## config.mk

```make
export PLATFORM = asap7
export DESIGN_NAME = jpeg_byte_unstuff_flat
export DESIGN_NICKNAME = d
export VERILOG_FILES = /design/src/rtl/jpeg_byte_unstuff_if.sv /design/src/rtl/jpeg_byte_unstuff.sv /design/src/flat_wrapper.sv
export SDC_FILE = /design/constraint.sdc
export NUM_CORES = 1
export LEC_CHECK = 0
export BUFFER_PORTS_ARGS = -buffer_cell BUFx4_ASAP7_75t_R
export CORE_UTILIZATION = 60
export CORNER = BC
export DETAILED_ROUTE_END_ITERATION = 8
export PLACE_DENSITY = 0.87
export SETUP_SLACK_MARGIN = 40.0
export SLEW_MARGIN = 20
export SYNTH_ARGS = -nofsm -noshare
export SYNTH_HDL_FRONTEND = slang
export SYNTH_SLANG_ARGS = --single-unit
```

## constraint.sdc

```tcl
# times in ps, capacitances in fF
create_clock -name clock -period 410 [get_ports clock]
set_clock_uncertainty 20 [all_clocks]
set_input_delay 41 -clock clock [delete_from_list [all_inputs] [get_ports clock]]
set_output_delay 41 -clock clock [all_outputs]
set_load 2 [all_outputs]
```

## src/rtl/jpeg_byte_unstuff_if.sv

```systemverilog
// rtl/jpeg_byte_unstuff_if.sv - token stream bundle (data, end-of-stream, valid, back-pressure)
//
// One instance per stream. The producer drives d/e/v and the consumer drives b;
// a token transfers on a clock edge where v is high and b is low.
//   d : 8-bit byte carried by the token
//   e : end-of-stream token flag, qualified by v
//   v : token valid
//   b : back-pressure from the consumer

interface jpeg_byte_unstuff_if;
  logic [7:0] d;
  logic       e;
  logic       v;
  logic       b;

  modport master (output d, output e, output v, input b);
  modport slave  (input d, input e, input v, output b);
endinterface

```

## src/rtl/jpeg_byte_unstuff.sv

```systemverilog
// rtl/jpeg_byte_unstuff.sv - JPEG entropy-coded byte unstuffer and marker splitter
//
// Removes 0x00 stuffing after 0xFF, drops 0xFF fill bytes, sends marker codes
// to a separate stream and closes the scan stream with an end-of-stream token at EOI.
//   clock    : single clock, posedge
//   reset    : synchronous, active-high
//   rawbyte  : slave stream, raw file bytes in
//   filebyte : master stream, unstuffed scan bytes out
//   marker   : master stream, marker codes (second byte of FFxx) out
//   nbytes   : data bytes emitted on filebyte since the current image started
//   err      : sticky protocol error (image ended without EOI)

module jpeg_byte_unstuff #(
  parameter int CNT_W = 16
) (
  input  logic                  clock,
  input  logic                  reset,
  jpeg_byte_unstuff_if.slave    rawbyte,
  jpeg_byte_unstuff_if.master   filebyte,
  jpeg_byte_unstuff_if.master   marker,
  output logic [CNT_W-1:0]      nbytes,
  output logic                  err
);

  typedef enum logic [1:0] {
    NORMAL  = 2'd0,
    SAWFF   = 2'd1,
    EOI_EOS = 2'd2,
    DONE    = 2'd3
  } state_t;

  state_t     state;

  logic [7:0] f_d;
  logic       f_e;
  logic       f_v;
  logic [7:0] m_d;
  logic       m_e;
  logic       m_v;

  logic       ready_f;
  logic       ready_m;
  logic       both_ready;
  logic       accept;

  assign filebyte.d = f_d;
  assign filebyte.e = f_e;
  assign filebyte.v = f_v;
  assign marker.d   = m_d;
  assign marker.e   = m_e;
  assign marker.v   = m_v;

  assign ready_f    = !f_v || !filebyte.b;
  assign ready_m    = !m_v || !marker.b;
  assign both_ready = ready_f && ready_m;

  // Both output registers must be free before any input is taken, so a stall on
  // either stream holds the whole block. EOI_EOS owns the outputs for one
  // token slot, so input is blocked there as well.
  assign rawbyte.b  = !both_ready || (state == EOI_EOS);
  assign accept     = rawbyte.v && !rawbyte.b;

  always_ff @(posedge clock) begin
    if (reset) begin
      state  <= NORMAL;
      f_d    <= 8'h00;
      f_e    <= 1'b0;
      f_v    <= 1'b0;
      m_d    <= 8'h00;
      m_e    <= 1'b0;
      m_v    <= 1'b0;
      nbytes <= '0;
      err    <= 1'b0;
    end else begin
      // Drop valid on transfer; any reload below overrides this.
      if (f_v && !filebyte.b) begin
        f_v <= 1'b0;
      end
      if (m_v && !marker.b) begin
        m_v <= 1'b0;
      end

      if (state == EOI_EOS) begin
        if (both_ready) begin
          f_v   <= 1'b1;
          f_e   <= 1'b1;
          f_d   <= 8'h00;
          m_v   <= 1'b1;
          m_e   <= 1'b1;
          m_d   <= 8'h00;
          state <= DONE;
        end
      end else if (accept) begin
        case (state)
          NORMAL: begin
            if (rawbyte.e) begin
              // Image ended without EOI: still close both streams.
              f_v   <= 1'b1;
              f_e   <= 1'b1;
              f_d   <= 8'h00;
              m_v   <= 1'b1;
              m_e   <= 1'b1;
              m_d   <= 8'h00;
              err   <= 1'b1;
              state <= DONE;
            end else if (rawbyte.d == 8'hFF) begin
              state <= SAWFF;
            end else begin
              f_v    <= 1'b1;
              f_e    <= 1'b0;
              f_d    <= rawbyte.d;
              nbytes <= nbytes + CNT_W'(1);
            end
          end

          SAWFF: begin
            if (rawbyte.e) begin
              // Pending 0xFF is dropped; the scan is closed anyway.
              f_v   <= 1'b1;
              f_e   <= 1'b1;
              f_d   <= 8'h00;
              m_v   <= 1'b1;
              m_e   <= 1'b1;
              m_d   <= 8'h00;
              err   <= 1'b1;
              state <= DONE;
            end else if (rawbyte.d == 8'h00) begin
              // Stuffed 0xFF data byte.
              f_v    <= 1'b1;
              f_e    <= 1'b0;
              f_d    <= 8'hFF;
              nbytes <= nbytes + CNT_W'(1);
              state  <= NORMAL;
            end else if (rawbyte.d == 8'hFF) begin
              // Fill byte: keep waiting for the marker code.
              state <= SAWFF;
            end else begin
              m_v   <= 1'b1;
              m_e   <= 1'b0;
              m_d   <= rawbyte.d;
              state <= (rawbyte.d == 8'hD9) ? EOI_EOS : NORMAL;
            end
          end

          DONE: begin
            // Trailing padding is discarded; the end token re-arms for the next image.
            if (rawbyte.e) begin
              nbytes <= '0;
              state  <= NORMAL;
            end
          end

          default: begin
            state <= NORMAL;
          end
        endcase
      end
    end
  end

endmodule

```

## src/flat_wrapper.sv

```systemverilog
// flat-port wrapper written by rule: the top's interface ports become plain ports
module jpeg_byte_unstuff_flat 
#(
  parameter int CNT_W = 16
)
  (clock, reset, nbytes, err, rawbyte_d, rawbyte_e, rawbyte_v, rawbyte_b, filebyte_d, filebyte_e, filebyte_v, filebyte_b, marker_d, marker_e, marker_v, marker_b);
  jpeg_byte_unstuff_if rawbyte_i ();
  jpeg_byte_unstuff_if filebyte_i ();
  jpeg_byte_unstuff_if marker_i ();
  input  logic clock;
  input  logic reset;
  output logic [CNT_W-1:0] nbytes;
  output logic err;
  input wire logic [$bits(rawbyte_i.d)-1:0] rawbyte_d;
  input wire logic [$bits(rawbyte_i.e)-1:0] rawbyte_e;
  input wire logic [$bits(rawbyte_i.v)-1:0] rawbyte_v;
  output wire logic [$bits(rawbyte_i.b)-1:0] rawbyte_b;
  output wire logic [$bits(filebyte_i.d)-1:0] filebyte_d;
  output wire logic [$bits(filebyte_i.e)-1:0] filebyte_e;
  output wire logic [$bits(filebyte_i.v)-1:0] filebyte_v;
  input wire logic [$bits(filebyte_i.b)-1:0] filebyte_b;
  output wire logic [$bits(marker_i.d)-1:0] marker_d;
  output wire logic [$bits(marker_i.e)-1:0] marker_e;
  output wire logic [$bits(marker_i.v)-1:0] marker_v;
  input wire logic [$bits(marker_i.b)-1:0] marker_b;
  assign rawbyte_i.d = rawbyte_d;
  assign rawbyte_i.e = rawbyte_e;
  assign rawbyte_i.v = rawbyte_v;
  assign rawbyte_b = rawbyte_i.b;
  assign filebyte_d = filebyte_i.d;
  assign filebyte_e = filebyte_i.e;
  assign filebyte_v = filebyte_i.v;
  assign filebyte_i.b = filebyte_b;
  assign marker_d = marker_i.d;
  assign marker_e = marker_i.e;
  assign marker_v = marker_i.v;
  assign marker_i.b = marker_b;
  jpeg_byte_unstuff #(.CNT_W(CNT_W)) u_core (.clock(clock), .reset(reset), .rawbyte(rawbyte_i), .filebyte(filebyte_i), .marker(marker_i), .nbytes(nbytes), .err(err));
endmodule
```

## asap7_excerpts/config.mk

```make
# Some lines of asap7/config.mk
# A value set with ?= is a default, which the design's own settings replace.
export DONT_USE_CELLS          = *x1p*_ASAP7* *xp*_ASAP7*
export DONT_USE_CELLS          += SDF* ICG*
export IO_PLACER_H             ?= M4
export IO_PLACER_V             ?= M5
export MIN_ROUTING_LAYER       ?= M2
export MIN_CLK_ROUTING_LAYER   ?= M4
export MAX_ROUTING_LAYER       ?= M7
```

## asap7_excerpts/tech.lef

```lef
# Some lines of asap7/lef/asap7_tech_1x_201209.lef
LAYER M2
  TYPE ROUTING ;
  DIRECTION HORIZONTAL ;
  WIDTH 0.018 ;
  PITCH 0.045 0.036 ;
END M2
LAYER M3
  TYPE ROUTING ;
  DIRECTION VERTICAL ;
  PITCH 0.036 ;
  WIDTH 0.018 ;
END M3
LAYER M4
  TYPE ROUTING ;
  DIRECTION HORIZONTAL ;
  PITCH 0.048 ;
  WIDTH 0.024 ;
END M4
LAYER M5
  TYPE ROUTING ;
  DIRECTION VERTICAL ;
  PITCH 0.048 ;
  WIDTH 0.024 ;
END M5
LAYER M6
  TYPE ROUTING ;
  DIRECTION HORIZONTAL ;
  PITCH 0.064 ;
  WIDTH 0.032 ;
END M6
LAYER M7
  TYPE ROUTING ;
  DIRECTION VERTICAL ;
  PITCH 0.064 ;
  WIDTH 0.032 ;
  TYPE ROUTING ;
  DIRECTION VERTICAL ;
END M7
# Some lines of asap7/lef/asap7sc7p5t_28_R_1x_220121a.lef
SITE asap7sc7p5t
  CLASS CORE ;
  SIZE 0.054 BY 0.270 ;
END asap7sc7p5t
```

## asap7_excerpts/setRC.tcl

```tcl
# Some lines of asap7/setRC.tcl
# Resistance in kohm and capacitance in fF, per um of wire. Final timing uses extracted values instead.
set_layer_rc -layer M2 -resistance 4.62311E-02 -capacitance 1.84542E-01
set_layer_rc -layer M3 -resistance 3.63251E-02 -capacitance 1.53955E-01
set_layer_rc -layer M4 -resistance 2.03083E-02 -capacitance 1.89434E-01
set_layer_rc -layer M5 -resistance 1.93005E-02 -capacitance 1.71593E-01
set_layer_rc -layer M6 -resistance 1.18619E-02 -capacitance 1.76146E-01
set_layer_rc -layer M7 -resistance 1.25311E-02 -capacitance 1.47030E-01
set_wire_rc -signal -resistance 3.23151E-02 -capacitance 1.73323E-01
set_wire_rc -clock -resistance 5.13971E-02 -capacitance 1.44549E-01
```

## asap7_excerpts/cells.lib

```liberty
/* An excerpt, not the whole library; the values are those that the flow read. Cells: for some kinds
   of gate, the type with the most total area after synthesis of run 1. Some cells of the worst
   setup path after layout of run 1 are included. Delay tables are given for some arcs of that path,
   cut to the rows and columns near its slews and loads. Where several tables fit an arc's edges,
   the slowest sets its delay; tables that set no delay on this path are left out. The other tables
   are samples, cut to their first index points. All files have the units and conditions of the
   first. Everything else is left out. */
/* asap7/lib/NLDM/asap7sc7p5t_AO_RVT_FF_nldm_211120.lib.gz */
library (asap7sc7p5t_AO_RVT_FF_nldm_211120) {
  delay_model : table_lookup;
  capacitive_load_unit (1,ff);
  leakage_power_unit : "1pW";
  time_unit : "1ps";
  voltage_unit : "1V";
  nom_temperature : 0;
  nom_voltage : 0.77;
  operating_conditions (PVT_0P77V_0C) {
    process : 1;
    temperature : 0;
    voltage : 0.77;
  }
  lu_table_template (delay_template_7x7_x1) {
    variable_1 : input_net_transition;
    variable_2 : total_output_net_capacitance;
  }
  cell (AOI221x1_ASAP7_75t_R) {
    area : 0.20412;
    pin (Y) {
      direction : output;
      function : "(!A1 * !B1 * !C) + (!A1 * !B2 * !C) + (!A2 * !B1 * !C) + (!A2 * !B2 * !C)";
      timing () {
        related_pin : "A1";
        timing_sense : negative_unate;
        timing_type : combinational;
        when : "(A2 * !B1 * !B2 * !C)";
        cell_fall (delay_template_7x7_x1) {
          index_1 ("20, 40, 80");
          index_2 ("0.72, 1.44, 2.88, 5.76, 11.52, 23.04");
          values ( \
            "16.8595, 19.87, 26.0233, 37.6974, 60.6706, 106.686", \
            "21.8026, 25.5347, 31.8912, 43.6913, 66.817, 112.575", \
            "28.4452, 33.286, 41.6383, 55.737, 79.2875, 125.534" \
          );
        }
      }
    }
    pin (A1) {
      direction : input;
      capacitance : 0.975663;
      rise_capacitance : 0.958602;
      fall_capacitance : 0.975663;
    }
    pin (A2) {
      direction : input;
      capacitance : 0.929709;
      rise_capacitance : 0.919729;
      fall_capacitance : 0.929709;
    }
    pin (B1) {
      direction : input;
      capacitance : 0.978058;
      rise_capacitance : 0.962469;
      fall_capacitance : 0.978058;
    }
    pin (B2) {
      direction : input;
      capacitance : 0.937198;
      rise_capacitance : 0.927948;
      fall_capacitance : 0.937198;
    }
    pin (C) {
      direction : input;
      capacitance : 0.953341;
      rise_capacitance : 0.953341;
      fall_capacitance : 0.952166;
    }
  }
}
/* asap7/lib/NLDM/asap7sc7p5t_INVBUF_RVT_FF_nldm_220122.lib.gz */
library (asap7sc7p5t_INVBUF_RVT_FF_nldm_211120) {
  lu_table_template (delay_template_7x7_x1) {
    variable_1 : input_net_transition;
    variable_2 : total_output_net_capacitance;
  }
  cell (INVx1_ASAP7_75t_R) {
    area : 0.04374;
    leakage_power () {
      value : 32.6162;
    }
    pin (Y) {
      direction : output;
      function : "!A";
      timing () {
        related_pin : "A";
        timing_sense : negative_unate;
        timing_type : combinational;
        cell_rise (delay_template_7x7_x1) {
          index_1 ("40, 80");
          index_2 ("1.44, 2.88");
          values ( \
            "15.3862, 21.4407", \
            "20.7902, 28.861" \
          );
        }
      }
    }
    pin (A) {
      direction : input;
      capacitance : 0.683716;
      rise_capacitance : 0.683678;
      fall_capacitance : 0.683716;
    }
  }
}
/* asap7/lib/NLDM/asap7sc7p5t_SIMPLE_RVT_FF_nldm_211120.lib.gz */
library (asap7sc7p5t_SIMPLE_RVT_FF_nldm_250407) {
  lu_table_template (delay_template_7x7) {
    variable_1 : input_net_transition;
    variable_2 : total_output_net_capacitance;
  }
  cell (AND3x1_ASAP7_75t_R) {
    area : 0.08748;
    pin (Y) {
      direction : output;
      function : "(A * B * C)";
      timing () {
        related_pin : "A";
        timing_sense : positive_unate;
        timing_type : combinational;
        cell_rise (delay_template_7x7) {
          index_1 ("20, 40");
          index_2 ("2.88, 5.76, 11.52");
          values ( \
            "26.9087, 34.9106, 50.1874", \
            "30.4629, 38.6268, 53.9673" \
          );
        }
      }
    }
    pin (A) {
      direction : input;
      capacitance : 0.653322;
      rise_capacitance : 0.652422;
      fall_capacitance : 0.653322;
    }
    pin (B) {
      direction : input;
      capacitance : 0.612447;
      rise_capacitance : 0.612447;
      fall_capacitance : 0.601276;
    }
    pin (C) {
      direction : input;
      capacitance : 0.645417;
      rise_capacitance : 0.645417;
      fall_capacitance : 0.633478;
    }
  }
  cell (NOR2x1_ASAP7_75t_R) {
    area : 0.08748;
    cell_leakage_power : 45.8729;
    leakage_power () {
      value : 45.8729;
    }
    pin (Y) {
      direction : output;
      function : "(!A * !B)";
      timing () {
        related_pin : "B";
        timing_sense : negative_unate;
        timing_type : combinational;
        cell_rise (delay_template_7x7) {
          index_1 ("80, 160");
          index_2 ("2.88, 5.76");
          values ( \
            "27.0275, 39.0425", \
            "34.8863, 50.7146" \
          );
        }
      }
    }
    pin (A) {
      direction : input;
      capacitance : 1.08944;
      rise_capacitance : 1.05275;
      fall_capacitance : 1.08944;
    }
    pin (B) {
      direction : input;
      capacitance : 1.10419;
      rise_capacitance : 1.10419;
      fall_capacitance : 1.10223;
    }
  }
}
/* asap7/lib/NLDM/asap7sc7p5t_SEQ_RVT_FF_nldm_220123.lib */
library (asap7sc7p5t_SEQ_RVT_FF_nldm_220123) {
  lu_table_template (delay_template_7x7) {
    variable_1 : input_net_transition;
    variable_2 : total_output_net_capacitance;
  }
  power_lut_template (passive_power_template_7x1) {
    variable_1 : input_transition_time;
  }
  cell (DFFHQNx1_ASAP7_75t_R) {
    area : 0.2916;
    leakage_power () {
      value : 150.698;
    }
    pin (QN) {
      direction : output;
      function : "IQN";
      timing () {
        related_pin : "CLK";
        timing_sense : non_unate;
        timing_type : rising_edge;
        cell_fall (delay_template_7x7) {
          index_1 ("20, 40");
          index_2 ("5.76, 11.52, 23.04, 46.08");
          values ( \
            "54.6668, 69.46, 96.7046, 150.123", \
            "58.5865, 73.3693, 100.627, 154.045" \
          );
        }
      }
    }
    pin (CLK) {
      direction : input;
      capacitance : 0.52201;
      rise_capacitance : 0.517449;
      fall_capacitance : 0.52201;
      internal_power () {
        when : "(!D * !QN)";
        fall_power (passive_power_template_7x1) {
          index_1 ("5, 10");
          values ( \
            "0.729938, 0.724046" \
          );
        }
      }
    }
    pin (D) {
      direction : input;
      capacitance : 0.62135;
      rise_capacitance : 0.62135;
      fall_capacitance : 0.619256;
    }
    ff (IQN,IQNN) {
      clocked_on : "CLK";
      next_state : "!D";
    }
  }
}
```

==> The excerpt's cells in the synthesized netlist of run 1 <==
{ "synth_cells_by_type": {"columns": ["lib_cell", "count", "total_area_um2"], "rows": [
  ["DFFHQNx1", 39, 11.372],
  ["INVx1", 47, 2.056],
  ["NOR2x1", 18, 1.575],
  ["AOI221x1", 6, 1.225],
  ["AND3x1", 6, 0.525],
  ["other types (29)", 158, 16.709],
  ["all cells", 274, 33.461]
]} }

==> Slew, load and delay along the final worst setup path of run 1 <==
With extracted wires. A load is pins plus wire; the timer also models wire resistance, so a delay can differ from the table's value at that load.
{ "layout_path_start": {"path_type": "register -> register", "launch_clock_arrival_ps": 39.2} }
{ "layout_arcs": {"columns": ["lib_cell", "arc", "edge_in_out", "input_wire_delay_ps", "input_transition_ps", "fanout", "load_fF", "cell_delay_ps", "t_out_ps"], "rows": [
  ["DFFHQNx1", "CLK->QN", "rise->fall", 0.0, 26.6, 14, 11.64, 70.6, 109.8],
  ["INVx1", "A->Y", "fall->rise", 0.5, 68.5, 3, 1.93, 21.8, 132.0],
  ["AND3x1", "A->Y", "rise->rise", 0.1, 27.2, 4, 3.32, 29.3, 161.5],
  ["AOI221x1", "A1->Y", "rise->fall", 0.2, 25.4, 13, 11.97, 62.7, 224.3],
  ["NOR2x1", "B->Y", "fall->rise", 1.8, 122.7, 5, 5.33, 43.0, 269.1],
  ["AOI221x1", "A1->Y", "rise->fall", 0.3, 59.3, 1, 0.71, 24.9, 294.3]
]} }
{ "layout_path_end": {"arrival_time_ps": 294.4, "required_time_ps": 426.2, "path_slack_ps": 131.8} }

==> impl_results.md, run 1 <==
* Status: finished clean
* Detailed Routing Iterations Pass 1 at 3
* Post-CTS Setup Bufs at 0
* Nature of the critical path endpoint: register
* Hold_buf cts at 0
* Critical Path RT at 426 ps
* Post-synth top area share at 34.0%
* Design area at 39.9 um2
* Final ANT Viol Nets at 0
* Tightest Pin Transition at 123 ps
* Primary FF master, synth: DFFHQNx1
* Placeable Area at 53.9 um2
* I/O Buffers at 51
* Overflow after GRT at 0
* Commonest cells post-synth: INVx1 (47), DFFHQNx1 (39), NOR2x1 (18), OR3x1 (18), AO21x1 (17)
* Die Height at 9.47 um
* Share of cells above drive strength 1 at 31.4%
* Worst VDD drop at 2.15 mV
* Count leader, synth: INVx1
* Initial core utilization at 62.0%
* Seq. cell area at 11.4 um2
* Largest net degree at the start of global routing at 21
* HPWL Detailed at 484 um
* Critical path class: register to register
* Row count at 27
* H-tree depth at 2
* Net Count, Synth at 288
* Placed inst area at 39.0 um2
* Cell area after synthesis at 33.5 um2
* Finished Layout Cells at 372
* Power Total at 362 uW
* Fillers at 281
* Vias in the first global route at 2352
* Tcrit/Tclk final at 67.8%
* Netlist cell types at 34
* GPL Wtd Cong at 0.551
* Multi-input logic area at 18.7 um2
* Antenna Cells at 0
* Average cell area after synthesis at 0.122 um2
* R2R setup slack at 132 ps
* Post-synthesis sequential area ratio at 34.0%
* DP Cell Count at 363
* CTS root buf: BUFx2
* Rel. slew slack at 61.6%
* Final hold vios at 0
* LEAKAGE at 23.8 nW
* Deepest clock path buffer count at 2
* Worst Hold Class: input pin to register
* Crit path launch type: register
* FFs w/ async S/R, synth at 0%
* CTS buffer count at 5
* RR Startpoint: u_core.state[0]
* Max Fanout on Critical Path at 14
* Setup Total Neg Slack at 0 ps
* Worst slack at placement at 132 ps
* Post-CTS Resized at 0
* Cells taking the most area after synthesis: DFFHQNx1 (34%), INVx1 (6.1%), NOR2x1 (4.7%)
* Ys Warns at 1
* Worst endpoint data arrival time at 294 ps
* Post-Route Utilization at 73.9%
* Drt wl/cell at 1.74 um
* Worst hold start: rawbyte_d[4]
* Remaining DRCs at 0
* Critical Path Start: u_core.state[0]
* Final Net Count at 331
* Die Area at 89.6 um2
* Post-synth top area cell: DFFHQNx1
* Vias at 2687
* Final min period at 278 ps
* Final Max Slew Viols at 0
* Pwr/cell area at 9080 nW/um2
* Final hold slack at 0.129 ps
* Global-route wire length before repair at 1040 um
* Drt total wl at 648 um
* R2R depth at 5
* Gate Count Post-Synth at 274
* TritonCTS clock tree: done
* Clock sinks at 39
* Die X at 9.47 um
* Reg-to-reg endpoint: u_core.nbytes[6]
* Routed vias/inst at 7.22
* Area growth syn-to-layout at 19.2%
* Fin worst setup slack at 132 ps
* Worst-path clk slew at 29 ps
* RSZ-0062 raised after global routing: no
* I/O pin cnt at 52
* Critical Path Sink: u_core.nbytes[6]
* Starting DRT DRC Count at 50
* Fmax at 3590 MHz
* Gr usage total at 8.91%
* Final setup viols at 0
* Synth Register Bits at 39
* Max-cap violations at 0
* Skew-Pair Late Insertion Delay at 40 ps
logic make-up (layout without fill, tap and decap cells):
group	Yosys count	count (layout)	synth area share, %
AOI/OAI and AO/OA	78	78	29.0
DFF	39	39	34.0
and+or+nand+nor	93	93	27.0
buffers and inverters	64	108	9.98
final cells by class:
type | count | share of cell area, %
Timing Repair Buffer | 52 | 13.2
Multi-Input combinational cell | 171 | 47.0
Tap cell | 54 | 3.95
Sequential cell | 39 | 28.5
Clock inverter | 1 | 0.183
Clock buffer | 7 | 1.79
Inverter | 48 | 5.30
worst min-delay path by stage:
stage,endpoint,cells after the start
after global placement,u_core.filebyte.d[4],1
after CTS,u_core.filebyte.d[5],3
after global routing,u_core.filebyte.d[4],3
final,u_core.filebyte.d[4],3
after floorplan,u_core.filebyte.d[0],1
after detailed placement,u_core.filebyte.d[4],1
worst max-delay path, cell delays in order, from the launching register on:
cell and delay [ps]:
DFFHQNx1 71, INVx1 22, AND3x1 29, AOI221x1 63, NOR2x1 43, AOI221x1 25
flip-flops by register name, indices dropped and copies added (netlist names):
register           flops
u_core.nbytes         16
u_core.filebyte.d      8
u_core.marker.d        8
u_core.state           2
u_core.err             1
u_core.filebyte.e      1
u_core.filebyte.v      1
u_core.marker.e        1
u_core.marker.v        1
report_power, final:
| group | total, mW | leakage, nW | internal (mW) | switching [mW] |
|---|---|---|---|---|
| logic | 0.105 | 16.8 | 0.0478 | 0.0572 |
| clock network | 0.0904 | 0.582 | 0.0402 | 0.0502 |
| registers | 0.167 | 6.39 | 0.158 | 0.00855 |
| total | 0.362 | 23.8 | 0.246 | 0.116 |
metal layers:
layer	track usage, %	routed length (um)	part of all wire [%]
M3	16.4	300	46
M4	2.73	71	11
M7	0	0	0
M5	3.58	28	4.3
M6	0	0	0
M2	21.0	247	38
cell usage in the layout, fill, tap and decap left out, types with 2 or more instances in the layout:
cell	n
OA21x2	10
AOI21x1	6
BUFx4	51
AND5x1	2
NOR3x1	2
DFFHQNx1	39
INVx1	47
AOI221x1	6
AO21x1	17
AND2x2	11
OR3x1	18
AND4x1	6
BUFx2	6
OR4x1	9
NAND2x1	9
AOI211x1	5
NOR2x1	18
OR5x1	4
AO32x1	9
AO221x1	2
OR2x2	3
OA211x2	10
OAI22x1	8
AND3x1	6
OAI21x1	2
Note: power is estimated with default switching activity, not from simulation.
==> inputs of run 2 (changes only) <==
--- a/config.mk
+++ b/config.mk
@@ -5,11 +5,12 @@
 export SDC_FILE = /design/constraint.sdc
 export NUM_CORES = 1
 export LEC_CHECK = 0
+export ABC_AREA = 1
 export BUFFER_PORTS_ARGS = -buffer_cell BUFx4_ASAP7_75t_R
-export CORE_UTILIZATION = 60
+export CORE_UTILIZATION = 53
 export CORNER = BC
 export DETAILED_ROUTE_END_ITERATION = 8
-export PLACE_DENSITY = 0.87
+export PLACE_DENSITY = 0.79
 export SETUP_SLACK_MARGIN = 40.0
 export SLEW_MARGIN = 20
 export SYNTH_ARGS = -nofsm -noshare
==> constraint.sdc (replaced) <==
# times in ps, capacitances in fF
create_clock -name clock -period 250 [get_ports clock]
set_clock_uncertainty 20 [all_clocks]
set_input_delay 25 -clock clock [delete_from_list [all_inputs] [get_ports clock]]
set_output_delay 25 -clock clock [all_outputs]
set_load 2 [all_outputs]
==> impl_results.md, run 2 <==
* Fillers at 411 (+46%)
* Final Net Count at 470 (+42%)
* Count leader, synth: INVx1
* Share of cells above drive strength 1 at 35.4% (+4.0 points)
* Gate Count Post-Synth at 379 (+38%)
* Remaining DRCs at 0 (unchanged)
* CTS buffer count at 5 (unchanged)
* Average cell area after synthesis at 0.117 um2 (-4.2%)
* Antenna Cells at 0 (unchanged)
* Post-Route Utilization at 67.9% (-6.1 points)
* Final ANT Viol Nets at 0 (unchanged)
* Post-synth top area share at 25.6% (-8.3 points)
* FFs w/ async S/R, synth at 0% (unchanged)
* Worst endpoint data arrival time at 216 ps (-78 ps)
* Detailed Routing Iterations Pass 1 at 3 (unchanged)
* Final hold slack at 0.423 ps (+0.295 ps)
* Buf+Inv Stages, Crit Path at 3 (+2)
* Max Fanout on Critical Path at 11 (-3)
* Final Max Slew Viols at 0 (unchanged)
* DP Cell Count at 492 (+36%)
* Vias at 3254 (+21%)
* M3 wire length at 422 um (+41%)
* WL M4 at 70 um (-1.4%)
* Row count at 33 (+22%)
* Deepest clock path buffer count at 2 (unchanged)
* Worst VDD drop at 4.98 mV (+130%)
* Cell area after synthesis at 44.4 um2 (+33%)
* Critical Path RT at 258 ps (-168 ps)
* Synth Register Bits at 39 (unchanged)
* Ys Warns at 1 (unchanged)
* Placeable Area at 80.8 um2 (+50%)
* Initial core utilization at 54.9% (-7.2 points)
* Max-cap violations at 0 (unchanged)
* Largest net degree at the start of global routing at 24 (+14%)
* TritonCTS clock tree: done
* Netlist cell types at 30 (-12%)
* Rel. slew slack at 74.1% (+13 points)
* Critical path class: register to register
* Setup Total Neg Slack at 0 ps (unchanged)
* Skew-Pair Late Insertion Delay at 41 ps (about the same)
* Die Height at 11.1 um (+18%)
* Starting DRT DRC Count at 19 (-62%)
* Post-synth top area cell: DFFHQNx1
* Pwr/cell area at 14700 nW/um2 (+62%)
* RR Startpoint: u_core.state[0]
* Tightest Pin Transition at 82.8 ps (-40.2 ps)
* M2 Routed Length at 326 um (+32%)
* Slowest-stage cell, CP: DFFHQNx2
* Nature of the critical path endpoint: register
* Vias in the first global route at 3079 (+31%)
* Primary FF master, synth: DFFHQNx1
* Die Area at 124 um2 (+39%)
* Net Count, Synth at 393 (+36%)
* Critical path, cell by cell: BUFx3 > NOR2x1 > BUFx6f > INVx2 > OA21x2 > NAND2x1 > AOI21x1
* Commonest cells post-synth: INVx1 (57), NAND2x1 (54), NOR2x1 (50), AOI21x1 (47), DFFHQNx1 (39)
* Die X at 11.1 um (+18%)
* Fmax at 4810 MHz (+34%)
* Power Total at 807 uW (+120%)
* Worst Hold Class: input pin to register
* Area growth syn-to-layout at 23.7%
* Cells taking the most area after synthesis: DFFHQNx1 (26%), AOI21x1 (12%), NAND2x1 (11%)
* Drt total wl at 848 um (+31%)
* Global-route wire length before repair at 1360 um (+32%)
* Critical Path Start: u_core.state[0]
* Worst-path clk slew at 29 ps (about the same)
* CTS root buf: BUFx2
* Tcrit/Tclk final at 83.2% (+15 points)
* Cell family with most CP delay: buffers and inverters
* Most frequent cells in the layout: INVx1 (54), BUFx4 (51), NAND2x1 (50)
* Drt wl/cell at 1.62 um (-6.9%)
* H-tree depth at 2 (unchanged)
* Routed vias/inst at 6.22 (-14%)
* LEAKAGE at 36.3 nW (+52%)
* Clock sinks at 39 (unchanged)
* Final setup viols at 0 (unchanged)
* Status: finished clean
* CP peak stage delay at 49 ps (-21 ps)
* GPL Wtd Cong at 0.529 (-4.0%)
* Gr usage total at 8.37% (-0.54 points)
* RSZ-0062 raised after global routing: yes
* Post-synthesis sequential area ratio at 25.6% (-8.3 points)
* Finished Layout Cells at 523 (+41%)
* Final min period at 208 ps (-70.2 ps)
* I/O pin cnt at 52 (unchanged)
* Most common cell after layout, fill and taps aside: INVx1
* Max reg flops at 16 (unchanged)
* Most flop-heavy register: u_core.nbytes
* Overflow after GRT at 0 (unchanged)
* HPWL Detailed at 630 um (+30%)
* I/O Buffers at 51 (unchanged)
* Final hold vios at 0 (unchanged)
* Worst hold start: marker_b
* Crit path launch type: register
* Highest metal used: M5
==> run 2: repair_timing <==
item / CTS / global route
endpoints found under the hold margin: 16 / 0
setup endpoints to repair: 33 / 33
hold buffers: 6 / 0
setup buffers: 7 / 8
cloned: 0 / 2
pin swaps: 3 / 16
gates resized for setup: 2 / 18
==> run 2: final timing paths <==
kind	slack, ps	depth (start not counted)	to
worst min-delay path	0.4	4	u_core.marker.v
worst min register to register	25	3	u_core.marker.d[5]
worst max register to register	42	7	u_core.nbytes[1]
worst max-delay path	42	7	u_core.nbytes[1]
==> run 2: cells by family (layout without fill, tap and decap cells) <==
logic type      count (synthesis)  in the layout  share of synthesized area, %
compound gates                 99             99                          25.7
xor+xnor                        2              2                         0.723
buf+inv                        76            153                          9.57
flops                          39             39                          25.6
simple gates                  163            164                          38.4
==> run 2: power breakdown <==
group | internal (mW) | switching, mW | total [mW]
clock | 0.0852 | 0.0901 | 0.175
combinational | 0.146 | 0.213 | 0.360
sequential | 0.263 | 0.00938 | 0.272
==> run 2: layer usage <==
metal	up-vias	global-route usage, %
M2	1725	18.9
M1	1341	-
M4	34	2.45
M7	-	0
M3	154	16.7
M6	0	0
M5	0	2.58
==> run 2: final cells by class <==
| class | instances | area [um2] | area share [%] |
|---|---|---|---|
| clock buffers | 6 | 0.802 | 1.46 |
| multi-input cells | 265 | 29.4 | 53.5 |
| clock inverters | 2 | 0.146 | 0.266 |
| well taps | 66 | 1.92 | 3.51 |
| flip-flops and latches | 39 | 11.4 | 20.8 |
| inverters | 64 | 3.02 | 5.50 |
| repair buffers | 81 | 8.21 | 15.0 |
==> run 2: through the flow <==
step | area (um2) | setup slack [ps]
4_1_cts | 53.2 | 33.3
6_report | 54.9 | 42.0
2_1_floorplan | 44.4 | 30.1
3_3_place_gp | 51.0 | 26.4
3_5_place_dp | 51.0 | 22.9
5_1_grt | 54.9 | 36.6
==> run 2: worst reg2reg max path: stages, from the launching register on <==
cell and delay, ps:
DFFHQNx2 49, BUFx3 19, NOR2x1 24, BUFx6f 26, INVx2 21, OA21x2 20, NAND2x1 7, AOI21x1 9
